===== src/rtl/frame_cfg_sched_pkg.sv =====
`default_nettype none
//==============================================================================
// Module      : frame_cfg_pkg
// Description : Mode/state encodings and default widths for frame_cfg_sched.
// Revision    : 1.0 - initial release
//==============================================================================
package frame_cfg_pkg;

    localparam int DEF_BRIGHT_W    = 8;
    localparam int DEF_BRIGHT_STEP = 8;
    localparam int DEF_CON_W       = 4;
    localparam int DEF_CON_DEF     = 4;

    localparam logic [1:0] MODE_PASS  = 2'd0;
    localparam logic [1:0] MODE_GRAY  = 2'd1;
    localparam logic [1:0] MODE_GREEN = 2'd2;
    localparam logic [1:0] MODE_CDET  = 2'd3;

    localparam logic [0:0] ACTIVE = 1'b0;
    localparam logic [0:0] BLANK  = 1'b1;

    function automatic logic [3:0] mode_onehot(input logic [1:0] m);
        logic [3:0] v;
        v = 4'b0001;
        case (m)
            MODE_PASS:  v = 4'b0001;
            MODE_GRAY:  v = 4'b0010;
            MODE_GREEN: v = 4'b0100;
            MODE_CDET:  v = 4'b1000;
            default:    v = 4'b0001;
        endcase
        return v;
    endfunction

endpackage
`default_nettype wire


===== src/rtl/frame_cfg_sched_if.sv =====
`default_nettype none
//==============================================================================
// Module      : frame_cfg_sched_if
// Description : Control pulses in, committed datapath configuration out.
// Revision    : 1.0 - initial release
//==============================================================================
interface frame_cfg_sched_if #(
    parameter int BRIGHT_W = 8,
    parameter int CON_W    = 4
) ();
    logic                       frame_en;
    logic                       binc;
    logic                       bdec;
    logic                       cinc;
    logic                       cdec;
    logic                       mode_next;
    logic                       mode_lock;
    logic signed [BRIGHT_W-1:0] bright_off;
    logic [CON_W-1:0]           con_gain;
    logic [1:0]                 mode;
    logic [3:0]                 mode_en;
    logic                       cfg_busy;
    logic                       upd_strobe;

    modport master (
        output frame_en, binc, bdec, cinc, cdec, mode_next, mode_lock,
        input  bright_off, con_gain, mode, mode_en, cfg_busy, upd_strobe
    );

    modport slave (
        input  frame_en, binc, bdec, cinc, cdec, mode_next, mode_lock,
        output bright_off, con_gain, mode, mode_en, cfg_busy, upd_strobe
    );
endinterface
`default_nettype wire


===== src/rtl/frame_cfg_sched_sat_step_reg.sv =====
`default_nettype none
//==============================================================================
// Module      : sat_step_reg
// Description : Register stepped up/down by inc/dec pulses, clamped to [MIN,MAX].
// Revision    : 1.0 - initial release
//==============================================================================
module sat_step_reg #(
    parameter int W       = 8,
    parameter bit SIGNED  = 1'b1,
    parameter int STEP    = 1,
    parameter int MIN     = 0,
    parameter int MAX     = 255,
    parameter int RST_VAL = 0
) (
    input  wire logic         clk,
    input  wire logic         rst,
    input  wire logic         inc,
    input  wire logic         dec,
    output logic [W-1:0]      value,
    output logic [W-1:0]      value_nxt
);
    localparam logic [W-1:0] c_rst = RST_VAL[W-1:0];

    logic [W-1:0] r_val;
    logic [W-1:0] w_nxt;
    logic         w_up_req;
    logic         w_dn_req;

    // Opposing pulses in one cycle cancel out.
    assign w_up_req = inc & ~dec;
    assign w_dn_req = dec & ~inc;

    generate
        if (SIGNED) begin : g_signed
            localparam logic signed [W:0] c_step = STEP[W:0];
            localparam logic signed [W:0] c_min  = MIN[W:0];
            localparam logic signed [W:0] c_max  = MAX[W:0];
            logic signed [W:0] w_cur;
            logic signed [W:0] w_up;
            logic signed [W:0] w_dn;

            assign w_cur = {r_val[W-1], r_val};
            assign w_up  = w_cur + c_step;
            assign w_dn  = w_cur - c_step;

            always_comb begin
                w_nxt = r_val;
                if (w_up_req) begin
                    w_nxt = (w_up > c_max) ? c_max[W-1:0] : w_up[W-1:0];
                end else if (w_dn_req) begin
                    w_nxt = (w_dn < c_min) ? c_min[W-1:0] : w_dn[W-1:0];
                end
            end
        end else begin : g_unsigned
            localparam logic [W:0] c_step = STEP[W:0];
            localparam logic [W:0] c_min  = MIN[W:0];
            localparam logic [W:0] c_max  = MAX[W:0];
            logic [W:0] w_cur;
            logic [W:0] w_up;
            logic [W:0] w_dn;

            assign w_cur = {1'b0, r_val};
            assign w_up  = w_cur + c_step;
            assign w_dn  = w_cur - c_step;

            always_comb begin
                w_nxt = r_val;
                if (w_up_req) begin
                    w_nxt = (w_up > c_max) ? c_max[W-1:0] : w_up[W-1:0];
                end else if (w_dn_req) begin
                    w_nxt = ((w_cur < c_step) || (w_dn < c_min)) ? c_min[W-1:0] : w_dn[W-1:0];
                end
            end
        end
    endgenerate

    always_ff @(posedge clk) begin
        if (rst) begin
            r_val <= c_rst;
        end else begin
            r_val <= w_nxt;
        end
    end

    assign value     = r_val;
    assign value_nxt = w_nxt;

endmodule
`default_nettype wire


===== src/rtl/frame_cfg_sched.sv =====
`default_nettype none
//==============================================================================
// Module      : frame_cfg_sched
// Description : Shadows brightness/contrast/mode requests and commits them on
//               the frame boundary, inserting one blanked frame on mode change.
// Revision    : 1.0 - initial release
//==============================================================================
module frame_cfg_sched
    import frame_cfg_pkg::*;
#(
    parameter int BRIGHT_W    = DEF_BRIGHT_W,
    parameter int BRIGHT_STEP = DEF_BRIGHT_STEP,
    parameter int CON_W       = DEF_CON_W,
    parameter int CON_DEF     = DEF_CON_DEF
) (
    input  wire logic         clk,
    input  wire logic         rst,
    frame_cfg_sched_if.slave  bus
);
    localparam logic [CON_W-1:0] c_con_def = CON_DEF[CON_W-1:0];

    logic [BRIGHT_W-1:0] w_pend_bright;
    logic [BRIGHT_W-1:0] w_pend_bright_nxt;
    logic [CON_W-1:0]    w_pend_con;
    logic [CON_W-1:0]    w_pend_con_nxt;
    logic [1:0]          r_pend_mode;
    logic [1:0]          w_pend_mode_nxt;

    logic [0:0]          r_state;
    logic [0:0]          w_state_nxt;
    logic [BRIGHT_W-1:0] r_bright;
    logic [BRIGHT_W-1:0] w_bright_nxt;
    logic [CON_W-1:0]    r_con;
    logic [CON_W-1:0]    w_con_nxt;
    logic [1:0]          r_mode;
    logic [1:0]          w_mode_nxt;
    logic [3:0]          r_mode_en;
    logic [3:0]          w_mode_en_nxt;
    logic                r_upd;
    logic                w_upd_nxt;
    logic                r_busy;
    logic                w_busy_nxt;

    logic                w_bright_dirty;
    logic                w_con_dirty;
    logic                w_mode_dirty;

    sat_step_reg #(
        .W       (BRIGHT_W),
        .SIGNED  (1'b1),
        .STEP    (BRIGHT_STEP),
        .MIN     (-(2 ** (BRIGHT_W - 1))),
        .MAX     ((2 ** (BRIGHT_W - 1)) - 1),
        .RST_VAL (0)
    ) u_pend_bright (
        .clk       (clk),
        .rst       (rst),
        .inc       (bus.binc),
        .dec       (bus.bdec),
        .value     (w_pend_bright),
        .value_nxt (w_pend_bright_nxt)
    );

    sat_step_reg #(
        .W       (CON_W),
        .SIGNED  (1'b0),
        .STEP    (1),
        .MIN     (0),
        .MAX     ((2 ** CON_W) - 1),
        .RST_VAL (CON_DEF)
    ) u_pend_con (
        .clk       (clk),
        .rst       (rst),
        .inc       (bus.cinc),
        .dec       (bus.cdec),
        .value     (w_pend_con),
        .value_nxt (w_pend_con_nxt)
    );

    // A locked mode_next is dropped outright rather than held for later.
    assign w_pend_mode_nxt = (bus.mode_next && !bus.mode_lock) ? r_pend_mode + 2'd1 : r_pend_mode;

    always_ff @(posedge clk) begin
        if (rst) begin
            r_pend_mode <= MODE_PASS;
        end else begin
            r_pend_mode <= w_pend_mode_nxt;
        end
    end

    assign w_bright_dirty = (w_pend_bright != r_bright);
    assign w_con_dirty    = (w_pend_con != r_con);
    assign w_mode_dirty   = (r_pend_mode != r_mode);

    always_ff @(posedge clk) begin
        if (rst) begin
            r_state <= ACTIVE;
        end else begin
            r_state <= w_state_nxt;
        end
    end

    always_comb begin
        w_state_nxt = r_state;
        case (r_state)
            ACTIVE:  if (bus.frame_en && w_mode_dirty) w_state_nxt = BLANK;
            BLANK:   if (bus.frame_en) w_state_nxt = ACTIVE;
            default: w_state_nxt = ACTIVE;
        endcase
    end

    // Commits use the pending values registered before this cycle's pulses.
    always_comb begin
        w_bright_nxt  = r_bright;
        w_con_nxt     = r_con;
        w_mode_nxt    = r_mode;
        w_mode_en_nxt = r_mode_en;
        w_upd_nxt     = 1'b0;
        if (bus.frame_en) begin
            if (w_bright_dirty) begin
                w_bright_nxt = w_pend_bright;
                w_upd_nxt    = 1'b1;
            end
            if (w_con_dirty) begin
                w_con_nxt = w_pend_con;
                w_upd_nxt = 1'b1;
            end
            case (r_state)
                ACTIVE: begin
                    if (w_mode_dirty) begin
                        w_mode_en_nxt = 4'b0000;
                        w_upd_nxt     = 1'b1;
                    end
                end
                BLANK: begin
                    w_mode_nxt    = r_pend_mode;
                    w_mode_en_nxt = mode_onehot(r_pend_mode);
                    w_upd_nxt     = 1'b1;
                end
                default: ;
            endcase
        end
    end

    assign w_busy_nxt = (w_pend_bright_nxt != w_bright_nxt) ||
                        (w_pend_con_nxt != w_con_nxt) ||
                        (w_pend_mode_nxt != w_mode_nxt) ||
                        (w_state_nxt != ACTIVE);

    always_ff @(posedge clk) begin
        if (rst) begin
            r_bright  <= '0;
            r_con     <= c_con_def;
            r_mode    <= MODE_PASS;
            r_mode_en <= 4'b0001;
            r_upd     <= 1'b0;
            r_busy    <= 1'b0;
        end else begin
            r_bright  <= w_bright_nxt;
            r_con     <= w_con_nxt;
            r_mode    <= w_mode_nxt;
            r_mode_en <= w_mode_en_nxt;
            r_upd     <= w_upd_nxt;
            r_busy    <= w_busy_nxt;
        end
    end

    assign bus.bright_off = r_bright;
    assign bus.con_gain   = r_con;
    assign bus.mode       = r_mode;
    assign bus.mode_en    = r_mode_en;
    assign bus.cfg_busy   = r_busy;
    assign bus.upd_strobe = r_upd;

endmodule
`default_nettype wire


===== src/flat_wrapper.sv =====
// flat-port wrapper written by rule: the top's interface ports become plain ports
module frame_cfg_sched_flat import frame_cfg_pkg::*;
#(
    parameter int BRIGHT_W    = DEF_BRIGHT_W,
    parameter int BRIGHT_STEP = DEF_BRIGHT_STEP,
    parameter int CON_W       = DEF_CON_W,
    parameter int CON_DEF     = DEF_CON_DEF
)
  (clk, rst, bus_frame_en, bus_binc, bus_bdec, bus_cinc, bus_cdec, bus_mode_next, bus_mode_lock, bus_bright_off, bus_con_gain, bus_mode, bus_mode_en, bus_cfg_busy, bus_upd_strobe);
  frame_cfg_sched_if #(.BRIGHT_W(BRIGHT_W), .CON_W(CON_W)) bus_i ();
  input  wire logic clk;
  input  wire logic rst;
  input wire logic [$bits(bus_i.frame_en)-1:0] bus_frame_en;
  input wire logic [$bits(bus_i.binc)-1:0] bus_binc;
  input wire logic [$bits(bus_i.bdec)-1:0] bus_bdec;
  input wire logic [$bits(bus_i.cinc)-1:0] bus_cinc;
  input wire logic [$bits(bus_i.cdec)-1:0] bus_cdec;
  input wire logic [$bits(bus_i.mode_next)-1:0] bus_mode_next;
  input wire logic [$bits(bus_i.mode_lock)-1:0] bus_mode_lock;
  output wire logic [$bits(bus_i.bright_off)-1:0] bus_bright_off;
  output wire logic [$bits(bus_i.con_gain)-1:0] bus_con_gain;
  output wire logic [$bits(bus_i.mode)-1:0] bus_mode;
  output wire logic [$bits(bus_i.mode_en)-1:0] bus_mode_en;
  output wire logic [$bits(bus_i.cfg_busy)-1:0] bus_cfg_busy;
  output wire logic [$bits(bus_i.upd_strobe)-1:0] bus_upd_strobe;
  assign bus_i.frame_en = bus_frame_en;
  assign bus_i.binc = bus_binc;
  assign bus_i.bdec = bus_bdec;
  assign bus_i.cinc = bus_cinc;
  assign bus_i.cdec = bus_cdec;
  assign bus_i.mode_next = bus_mode_next;
  assign bus_i.mode_lock = bus_mode_lock;
  assign bus_bright_off = bus_i.bright_off;
  assign bus_con_gain = bus_i.con_gain;
  assign bus_mode = bus_i.mode;
  assign bus_mode_en = bus_i.mode_en;
  assign bus_cfg_busy = bus_i.cfg_busy;
  assign bus_upd_strobe = bus_i.upd_strobe;
  frame_cfg_sched #(.BRIGHT_W(BRIGHT_W), .BRIGHT_STEP(BRIGHT_STEP), .CON_W(CON_W), .CON_DEF(CON_DEF)) u_core (.clk(clk), .rst(rst), .bus(bus_i));
endmodule

===== config.mk =====
export PLATFORM = ihp-sg13g2
export DESIGN_NAME = frame_cfg_sched_flat
export DESIGN_NICKNAME = d
export VERILOG_FILES = /design/src/rtl/frame_cfg_sched_pkg.sv /design/src/rtl/frame_cfg_sched_if.sv /design/src/rtl/frame_cfg_sched_sat_step_reg.sv /design/src/rtl/frame_cfg_sched.sv /design/src/flat_wrapper.sv
export SDC_FILE = /design/constraint.sdc
export NUM_CORES = 1
export LEC_CHECK = 0
export ABC_AREA = 1
export BUFFER_PORTS_ARGS = -buffer_cell sg13g2_buf_4
export CELL_PAD_IN_SITES_DETAIL_PLACEMENT = 0
export CELL_PAD_IN_SITES_GLOBAL_PLACEMENT = 2
export CORE_MARGIN = 20
export CORE_UTILIZATION = 30
export CTS_CLUSTER_DIAMETER = 30
export DETAILED_ROUTE_END_ITERATION = 10
export PLACE_DENSITY_LB_ADDON = 0.1
export SYNTH_ARGS = -nofsm -noshare
export SYNTH_HDL_FRONTEND = slang
export SYNTH_HIERARCHICAL = 1
export SYNTH_SLANG_ARGS = --single-unit
export TNS_END_PERCENT = 100

===== constraint.sdc =====
create_clock -name clk -period 1.8 [get_ports clk]
set_input_delay 0.18 -clock clk [delete_from_list [all_inputs] [get_ports clk]]
set_output_delay 0.18 -clock clk [all_outputs]
set_load 0.05 [all_outputs]

==> results of run 1 <==
[worst max-delay path, cell delays in order, from the launching register on]
cell             delay (ps)
sg13g2_dfrbpq_1         200
sg13g2_buf_1            130
sg13g2_inv_1             60
sg13g2_nand2_1           60
sg13g2_nor2_1            60
sg13g2_nand3_1          230
sg13g2_nand2_1          110
sg13g2_nand2_1           80
sg13g2_nand3b_1         110
sg13g2_nand2_1           40
sg13g2_nand2_1           50
sg13g2_nor2_1            80
sg13g2_nand2_1           70
sg13g2_nor2b_2           60
sg13g2_a21oi_2           50
[routing by layer]
layer | track usage | wire length (um) | vias up
Metal4 | 0 | 32 | 0
Metal2 | 0.119 | 4440 | 861
Metal5 | 0 | 0 | -
Metal1 | - | - | 1162
Metal3 | 0.0768 | 3650 | 12
[through the flow]
| stage | setup slack, ps | total power, mW | instance area, sq um | util |
|---|---|---|---|---|
| after floorplan | 568 | 1.34 | 4460 | - |
| after detailed placement | 288 | 1.42 | 4810 | 0.358 |
| after global routing | 23.2 | 1.91 | 4970 | 0.370 |
| after global placement | 262 | 1.42 | 4810 | 0.358 |
| final | 286 | 1.80 | 4970 | 0.370 |
| after CTS | 274 | 1.83 | 4970 | 0.370 |
[final cells by class]
class | instances | area share
Inverter | 31 | 0.0376
Multi-Input combinational cell | 248 | 0.438
Clock buffer | 9 | 0.0263
Sequential cell | 35 | 0.345
Timing Repair Buffer | 38 | 0.0964
Tie cell | 35 | 0.0511
Clock inverter | 5 | 0.00547
[power by group through the flow]
| stage | clock (mW) | sequential, mW | combinational (mW) |
|---|---|---|---|
| floorplan | 0 | 1.15 | 0.184 |
| global placement | 0 | 1.13 | 0.290 |
| detailed placement | 0 | 1.13 | 0.289 |
| CTS | 0.416 | 1.12 | 0.290 |
| global route | 0.461 | 1.12 | 0.323 |
| finish | 0.399 | 1.12 | 0.285 |
[path summary, 6_finish.rpt]
check             slack, ps                     startpoint  depth (start not counted)                  endpoint
setup / recovery        290  u_core/u_pend_bright/value[3]                         14       u_core/bus.cfg_busy
hold / removal          100                            rst                          2  u_core/bus.bright_off[7]
hold reg to reg         290          u_core/bus.mode_en[3]                          2     u_core/bus.mode_en[3]
setup reg to reg        290  u_core/u_pend_bright/value[3]                         14       u_core/bus.cfg_busy
[state kept, by name (all words and copies together), names as in the netlist]
register,cells
u_core/bus.mode_en,4
u_core/bus.bright_off,8
u_core/bus.mode,2
u_core/bus.cfg_busy,1
u_core/r_state,1
u_core/u_pend_bright/value,8
u_core/u_pend_con/value,4
u_core/bus.upd_strobe,1
u_core/r_pend_mode,2
u_core/bus.con_gain,4
[placed cells by master, fill, tap and decap left out, types with 6 or more instances in the layout]
cell,instances
sg13g2_buf_4,37
sg13g2_nand2_1,99
sg13g2_xnor2_1,20
sg13g2_dfrbpq_1,35
sg13g2_a21oi_1,20
sg13g2_nand2_2,9
sg13g2_o21ai_1,6
sg13g2_nor2_1,42
sg13g2_nor3_1,12
sg13g2_buf_1,10
sg13g2_nand3_1,14
sg13g2_inv_1,34
sg13g2_tiehi,35
[Yosys cell counts, drive strengths merged]
cell    count  area [sq um]
a21oi      21           196
a22oi       2          21.7
and2        2          18.1
buf         5           129
dfrbpq     35          1710
inv        31           187
nand2     108           816
nand2b      2          18.1
nand3      14           127
nand3b      4          50.8
nand4       3          32.7
nor2       44           327
nor2b       6          58.1
nor3       13           125
o21ai       6          54.4
tiehi       3          21.8
xnor2      20           290
xor2        3          43.5
[logic make-up after synthesis]
kind of cell	share of synthesized area
buffers and inverters	0.0746
XOR/XNOR	0.0789
AND/OR/NAND/NOR	0.372
AO/OA/AOI/OAI	0.0643
other	0.00515
flip-flops	0.405
==> impl_metrics.tcl, run 1 <==
set metrics [dict create \
    avgSynthCellArea_sq_um 13.1 \
    worstSetupEndpointType "register" \
    run_status "completed" \
    place.detailed.instances 387 \
    global_route_wire_length_before_repair_um 13400 \
    critical_path_peak_fanout 5 \
    rows 30 \
    postCtsResizedCells 0 \
    timing.final.crit_period_ps 1510 \
    post_route_non_filler_standard_cell_count 401 \
    final_min_period_over_clock_period 0.841 \
    worstSetupPathType "reg -> reg" \
    finalNetCount 407 \
    pwr_density_cell_nw_per_um2 362 \
    vias_per_cell 5.07 \
    max-vdd-ir-drop_mv 8.80 \
    num_vias 2035 \
    proportion_of_power_drawn_by_the_clock_network 0.221 \
    die-area_sq_um 25200 \
    synth.ff_latch_count 35 \
    diodes 0 \
    post_cts.repair.setup_buffers 0 \
    path_clk_slew_ps 50 \
    final-setup-viol-count 0 \
    routedWlPerCell_um 20.3 \
    slew_viol_final 0 \
    die_height_um 159 \
    power_report.internal_total_mw 1.39 \
    combinationalPowerShare 0.158 \
    cts.path.max_buffers 2 \
    power.switching_fraction 0.227 \
    hold_buffers 0 \
    synthesis.instances 322 \
    yosysWarnings 6 \
    cts_buffers 9 \
    grt_pass1_vias 2170 \
    synth.yosys.seq_area_share 0.405 \
    starting_utilization_of_the_core_area 0.315 \
    globalRouteTotalUtil 0.0477 \
    max_fanout_violation_count 0 \
    cp.arrival_ps 1630 \
    maxCapViolations 0 \
    power_frac_seq 0.621 \
    ctsHtreeMaxLevel 3 \
    initialDrtViolationCount 94 \
    multiInputGateArea_sq_um 2180 \
    drt_first_pass_iters 4 \
    drive_gt1_frac 0.132 \
    drtAntennaViolNets 0 \
    skew_ps 8.73 \
    postRouteWirelength_um 8120 \
    die-width_um 159 \
    final-seq-area_sq_um 1710 \
    fillers 915 \
    clock_root_cell "sg13g2_buf_4" \
    area.growth.synth_to_final_pct 17.5 \
    worst_slew_pin_slew_ps 276 \
    max_freq_ghz 0.661 \
    grt_start_max_net_pins 9 \
    cts.sinks 35 \
    synthDistinctLibCells 27 \
    power.leakage_nw 541 \
    nWellTaps 0 \
    io-pin-count 29 \
    io_buffers 28 \
    p_switching_uw 408 \
    globalRouteOverflowTotal 0 \
    fin_worst_hold_slack_ps 99.9 \
    post_synthesis_cell_area_sq_um 4230 \
    timing.final.hold_violations 0 \
    worst_setup_path_start_kind "register" \
    fin_setup_tns_ps 0 \
    clkLatencyLatePin_ps 240 \
    max-slew-margin-rel 0.890 \
    gp_congestion 0.492 \
    cp.required_ps 1920 \
    tritoncts "built" \
    drc_errors 0 \
    hpwl_um 6570 \
    antenna_violations_before_repair 0 \
    holdCritPathClass "in -> reg" \
    coreArea_sq_um 13400 \
    setup_repair_after_global_routing_missed_its_margin "false" \
]
Power figures use the tool's default switching activity.
==> run 2: changes to the inputs <==
clock period = 1.3 ns   (was 1.8 ns; I/O delays follow)
==> impl_metrics.tcl, run 2 (same netlist as run 1, synthesis figures left out) <==
set metrics [dict create \
    finalNetCount 462 \
    nWellTaps 0 \
    grt_start_max_net_pins 9 \
    vias_per_cell 4.85 \
    cts_buffers 9 \
    globalRouteOverflowTotal 0 \
    power_report.internal_total_mw 1.96 \
    skew_ps 7.01 \
    postRouteWirelength_um 8580 \
    hpwl_um 6730 \
    final_worst_path_setup_slack_ps -19.7 \
    critical-path-slowest-cell "sg13g2_dfrbpq_2" \
    timing.final.hold_violations 0 \
    cp.arrival_ps 1430 \
    drt_first_pass_iters 4 \
    hold_buffers 0 \
    run_status "complete, but fails checks" \
    globalRouteTotalUtil 0.0480 \
    worst-path-buf-inv 4 \
    slew_viol_final 0 \
    mostFrequentLayoutCell "sg13g2_nand2_1" \
    failing_checks "negative setup slack" \
    ctsHtreeMaxLevel 3 \
    io_buffers 28 \
    maxCapViolations 0 \
    max-slew-margin-rel 0.894 \
    total_power_mw 2.54 \
    coreArea_sq_um 13400 \
    rows 30 \
    max-vdd-ir-drop_mv 8.73 \
    worst_slew_pin_slew_ps 267 \
    worstSetupPathType "reg -> reg" \
    holdCritPathClass "in -> reg" \
    routedWlPerCell_um 18.8 \
    die-width_um 159 \
    antenna_violations_before_repair 0 \
    cp.required_ps 1410 \
    proportion_of_power_drawn_by_the_clock_network 0.216 \
    initialDrtViolationCount 91 \
    setup_repair_after_global_routing_missed_its_margin "true" \
    max_fanout_violation_count 0 \
    worst_setup_path_start_kind "register" \
    global_route_wire_length_before_repair_um 13700 \
    tritoncts "built" \
    p_switching_uw 580 \
    combinationalPowerShare 0.178 \
    fin_worst_hold_slack_ps 48.9 \
    num_vias 2210 \
    io-pin-count 29 \
    max_freq_ghz 0.758 \
    drc_errors 0 \
    worst_path_dominant_cell_family "simple AND/OR/NAND/NOR gates" \
    clock_root_cell "sg13g2_buf_4" \
    path_clk_slew_ps 50 \
    cts.path.max_buffers 2 \
    power_frac_seq 0.606 \
    power.leakage_nw 517 \
    grt_pass1_vias 2295 \
    layout_common_cells "sg13g2_nand2_1 (89), sg13g2_buf_1 (56), sg13g2_buf_4 (38), sg13g2_nor2_1 (35), sg13g2_tiehi (35)" \
    post_route_non_filler_standard_cell_count 456 \
    slowest_delay_ps 210 \
    cts.sinks 35 \
    die-area_sq_um 25200 \
    gp_congestion 0.494 \
    final-setup-viol-count 2 \
    critical_path_peak_fanout 4 \
    place.detailed.instances 423 \
    pwr_density_cell_nw_per_um2 464 \
    fillers 889 \
    worstSetupEndpointType "register" \
    drive_gt1_frac 0.191 \
    final_min_period_over_clock_period 1.02 \
    power.switching_fraction 0.228 \
    clkLatencyLatePin_ps 230 \
    starting_utilization_of_the_core_area 0.315 \
    timing.final.crit_period_ps 1320 \
    die_height_um 159 \
    area.growth.synth_to_final_pct 29.6 \
    critical_path.cell_chain "buf_1 -> buf_1 -> nand2_1 -> inv_1 -> o21ai_1 -> nor2_2 -> nor2_2 -> buf_1 -> nand3_1 -> nand2_1 -> nor2_1 -> nand2_1 -> nor3_2 -> a21oi_2" \
    drtAntennaViolNets 0 \
    diodes 0 \
]
## run 2: worst paths after layout
path                                 start                             to  cells after the start  slack (ps)
min                                    rst  u_core/u_pend_bright/value[2]                      2          50
max          u_core/u_pend_bright/value[3]            u_core/bus.cfg_busy                     14         -20
max reg2reg  u_core/u_pend_bright/value[3]            u_core/bus.cfg_busy                     14         -20
min reg2reg          u_core/bus.mode_en[3]          u_core/bus.mode_en[3]                      2         290
## run 2: metal layers
layer,wire length [um],part of all wire,GRT usage,up-vias
Metal4,26,0.0030,0,2
Metal1,-,-,-,1268
Metal2,4620,0.54,0.116,928
Metal3,3930,0.46,0.0803,12
Metal5,1,0.00012,0,-
## run 2: worst register-to-register path, stage by stage (launching register included)
cell	delay, ps
sg13g2_dfrbpq_2	210
sg13g2_buf_1	80
sg13g2_buf_1	80
sg13g2_nand2_1	90
sg13g2_inv_1	60
sg13g2_o21ai_1	80
sg13g2_nor2_2	90
sg13g2_nor2_2	50
sg13g2_buf_1	70
sg13g2_nand3_1	40
sg13g2_nand2_1	60
sg13g2_nor2_1	70
sg13g2_nand2_1	80
sg13g2_nor3_2	90
sg13g2_a21oi_2	70
## run 2: through the flow
stage               setup TNS [ps]  setup slack (ps)   util  instance area [sq um]
detailed placement            -119              -119  0.379                   5090
global route                  -252              -139  0.408                   5480
CTS                          -23.0             -23.0  0.399                   5370
global placement              -109              -109  0.379                   5090
finish                       -23.9             -19.7  0.408                   5480
floorplan                        0              67.8      -                   4460
## run 2: area by class of cell
| cell class | count | area, sq um | area share |
|---|---|---|---|
| Clock buffer | 9 | 131 | 0.0238 |
| Clock inverter | 5 | 27.2 | 0.00496 |
| Inverter | 31 | 192 | 0.0351 |
| Multi-Input combinational cell | 248 | 2260 | 0.413 |
| Sequential cell | 35 | 1720 | 0.313 |
| Tie cell | 35 | 254 | 0.0463 |
| Timing Repair Buffer | 93 | 900 | 0.164 |
## run 2: timing repair
item / in CTS / in global routing
setup buffers: 6 / 13
endpoints found under the setup margin: 1 / 1
resized for setup: 22 / 6
pin swaps: 12 / 13
## run 2: power groups by stage
stage	clock [mW]	combinational [mW]	sequential, mW
2_1_floorplan	0	0.255	1.60
3_3_place_gp	0	0.437	1.56
3_5_place_dp	0	0.435	1.56
4_1_cts	0.574	0.451	1.54
5_1_grt	0.621	0.509	1.54
6_report	0.549	0.452	1.54
==> run 3: changes to the inputs <==
==> constraint.sdc (replaced) <==
create_clock -name clk -period 1.3 [get_ports clk]
set_input_delay 0.065 -clock clk [delete_from_list [all_inputs] [get_ports clk]]
set_output_delay 0.065 -clock clk [all_outputs]
set_load 0.05 [all_outputs]
==> impl_metrics.tcl, run 3 (same netlist as run 1, synthesis figures left out) <==
set metrics [dict create \
    run_status "complete, but fails checks" \
    failing_checks "negative setup slack" \
    reg2reg_setup_slack_ps -4 \
    rows 30 \
    crit_path_start "u_core/u_pend_bright/value[3]" \
    cells_on_worst_reg2reg_path 16 \
    starting_utilization_of_the_core_area 0.315 \
    clkLatencyLatePin_ps 230 \
    global_route_wire_length_before_repair_um 13800 \
    post-place-ws_ps -95.8 \
    hold_path.startpoint "bus_frame_en" \
    clock_root_cell "sg13g2_buf_4" \
    final-setup-viol-count 2 \
    timing.final.crit_period_ps 1300 \
    drt_first_pass_iters 4 \
    worst_slew_pin_slew_ps 280 \
    worst-path-buf-inv 4 \
    die-area_sq_um 25200 \
    worstSetupPathType "reg -> reg" \
    min_delay_path_depth 3 \
    critical-path-slowest-cell "sg13g2_dfrbpq_2" \
    final_min_period_over_clock_period 1.00 \
    die-width_um 159 \
    slowest_delay_ps 210 \
    die_height_um 159 \
    ctsHtreeMaxLevel 3 \
    grt_pass1_vias 2316 \
    cts.sinks 35 \
    holdPathEnd "u_core/bus.bright_off[2]" \
    post_route_non_filler_standard_cell_count 449 \
    worst_path_dominant_cell_family "simple AND/OR/NAND/NOR gates" \
    coreArea_sq_um 13400 \
    pwr_density_cell_nw_per_um2 464 \
    max_fanout_violation_count 0 \
    max_freq_ghz 0.767 \
    maxCapViolations 0 \
    final_worst_path_setup_slack_ps -4.36 \
    setup_repair_after_global_routing_missed_its_margin "true" \
    skew_ps 5.44 \
    io-pin-count 29 \
    worst_setup_path_start_kind "register" \
    initialDrtViolationCount 69 \
    max-slew-margin-rel 0.888 \
    postRouteWirelength_um 8360 \
    layout_common_cells "sg13g2_nand2_1 (90), sg13g2_buf_1 (48), sg13g2_buf_4 (38), sg13g2_nor2_1 (36), sg13g2_tiehi (35)" \
    hpwl_um 6570 \
    path_clk_slew_ps 40 \
    grt_start_max_net_pins 9 \
    drtAntennaViolNets 0 \
    holdCritPathClass "in -> reg" \
    nWellTaps 0 \
    drive_gt1_frac 0.185 \
    globalRouteTotalUtil 0.0485 \
    power.leakage_nw 510 \
    worst_r2r_startpoint "u_core/u_pend_bright/value[3]" \
    critical_path.cell_chain "inv_2 -> nand2_2 -> nor2_2 -> nand3_1 -> buf_4 -> nand2_2 -> nand2_2 -> inv_1 -> buf_1 -> nor2_1 -> nor2_1 -> nand2_1 -> nor2_2 -> nand2_2 -> nor2b_2 -> a21oi_2" \
    routedWlPerCell_um 18.6 \
    critical_path_peak_fanout 5 \
    diodes 0 \
    timing.final.hold_violations 0 \
    cts_buffers 9 \
    finalNetCount 455 \
    antenna_violations_before_repair 0 \
    crit-reg2reg-capture "u_core/bus.cfg_busy" \
    slew_viol_final 0 \
    max-vdd-ir-drop_mv 6.58 \
    worstSetupEndpointType "register" \
    drc_errors 0 \
    cts.path.max_buffers 2 \
    tritoncts "built" \
    cp.required_ps 1410 \
    cp.arrival_ps 1410 \
    area.growth.synth_to_final_pct 28.6 \
    num_vias 2160 \
    globalRouteOverflowTotal 0 \
    crit_path_frequent_cell "sg13g2_nand2_2" \
    place.detailed.instances 421 \
    vias_per_cell 4.81 \
    gp_congestion 0.491 \
    io_buffers 28 \
    mostFrequentLayoutCell "sg13g2_nand2_1" \
]
==> run 3: cell count changes in the layout (fill, tap and decap cells not counted), sizes merged <==
cell / change
dlygate4sd3: +1
buf: -8
==> run 3: routing by layer <==
layer / vias up / wire length (um) / GRT usage
Metal1: 1252 / - / -
Metal2: 896 / 4420 / 0.117
Metal3: 12 / 3800 / 0.0810
Metal4: 0 / 140 / 0
Metal5: - / 0 / 0
==> run 3: stage by stage <==
step / total power, mW / area [sq um] / setup TNS [ps] / util / hold WS, ps
final: 2.52 / 5440 / -4.72 / 0.405 / 78.0
after detailed placement: 1.99 / 5070 / -95.8 / 0.377 / 246
after global routing: 2.68 / 5440 / -438 / 0.405 / 73.6
after CTS: 2.56 / 5340 / 0 / 0.397 / 0.147
after global placement: 1.99 / 5070 / -108 / 0.377 / 250
after floorplan: 1.85 / 4460 / 0 / - / 118
==> run 3: repair_timing <==
item / 4_1_cts / 5_1_grt
gates resized for setup: 17 / 9
endpoints found under the hold margin: 0 / 1
pin swaps: 7 / 8
endpoints found under the setup margin: 1 / 1
hold buffers: 0 / 1
setup buffers: 7 / 6
==> run 3: worst max path at each step <==
| stage | to | slack [ps] | depth (start not counted) |
|---|---|---|---|
| after floorplan | u_core/bus.cfg_busy | 70 | 11 |
| after global placement | u_core/bus.cfg_busy | -110 | 12 |
| after detailed placement | u_core/bus.cfg_busy | -100 | 12 |
| after CTS | u_core/bus.cfg_busy | 1 | 15 |
| after global routing | u_core/bus.cfg_busy | -130 | 13 |
| final | u_core/bus.cfg_busy | -4 | 16 |
==> run 3: tightest hold or removal path, cell delays in order <==
cell	delay, ps
sg13g2_buf_4	90
sg13g2_nand2_1	50
sg13g2_a21oi_1	60
==> run 3: report_power, final <==
group	total (mW)	internal [mW]	switching, mW
Clock	0.534	0.265	0.269
Sequential	1.54	1.51	0.0291
Combinational	0.449	0.186	0.263
==> run 3: final cells by class <==
class / count / area, sq um
fillers: 933 / 8000
repair buffers: 86 / 873
tie cells: 35 / 254
clock inverters: 5 / 27.2
clock buffers: 9 / 131
flip-flops and latches: 35 / 1720
inverters: 31 / 189
multi-input cells: 248 / 2250
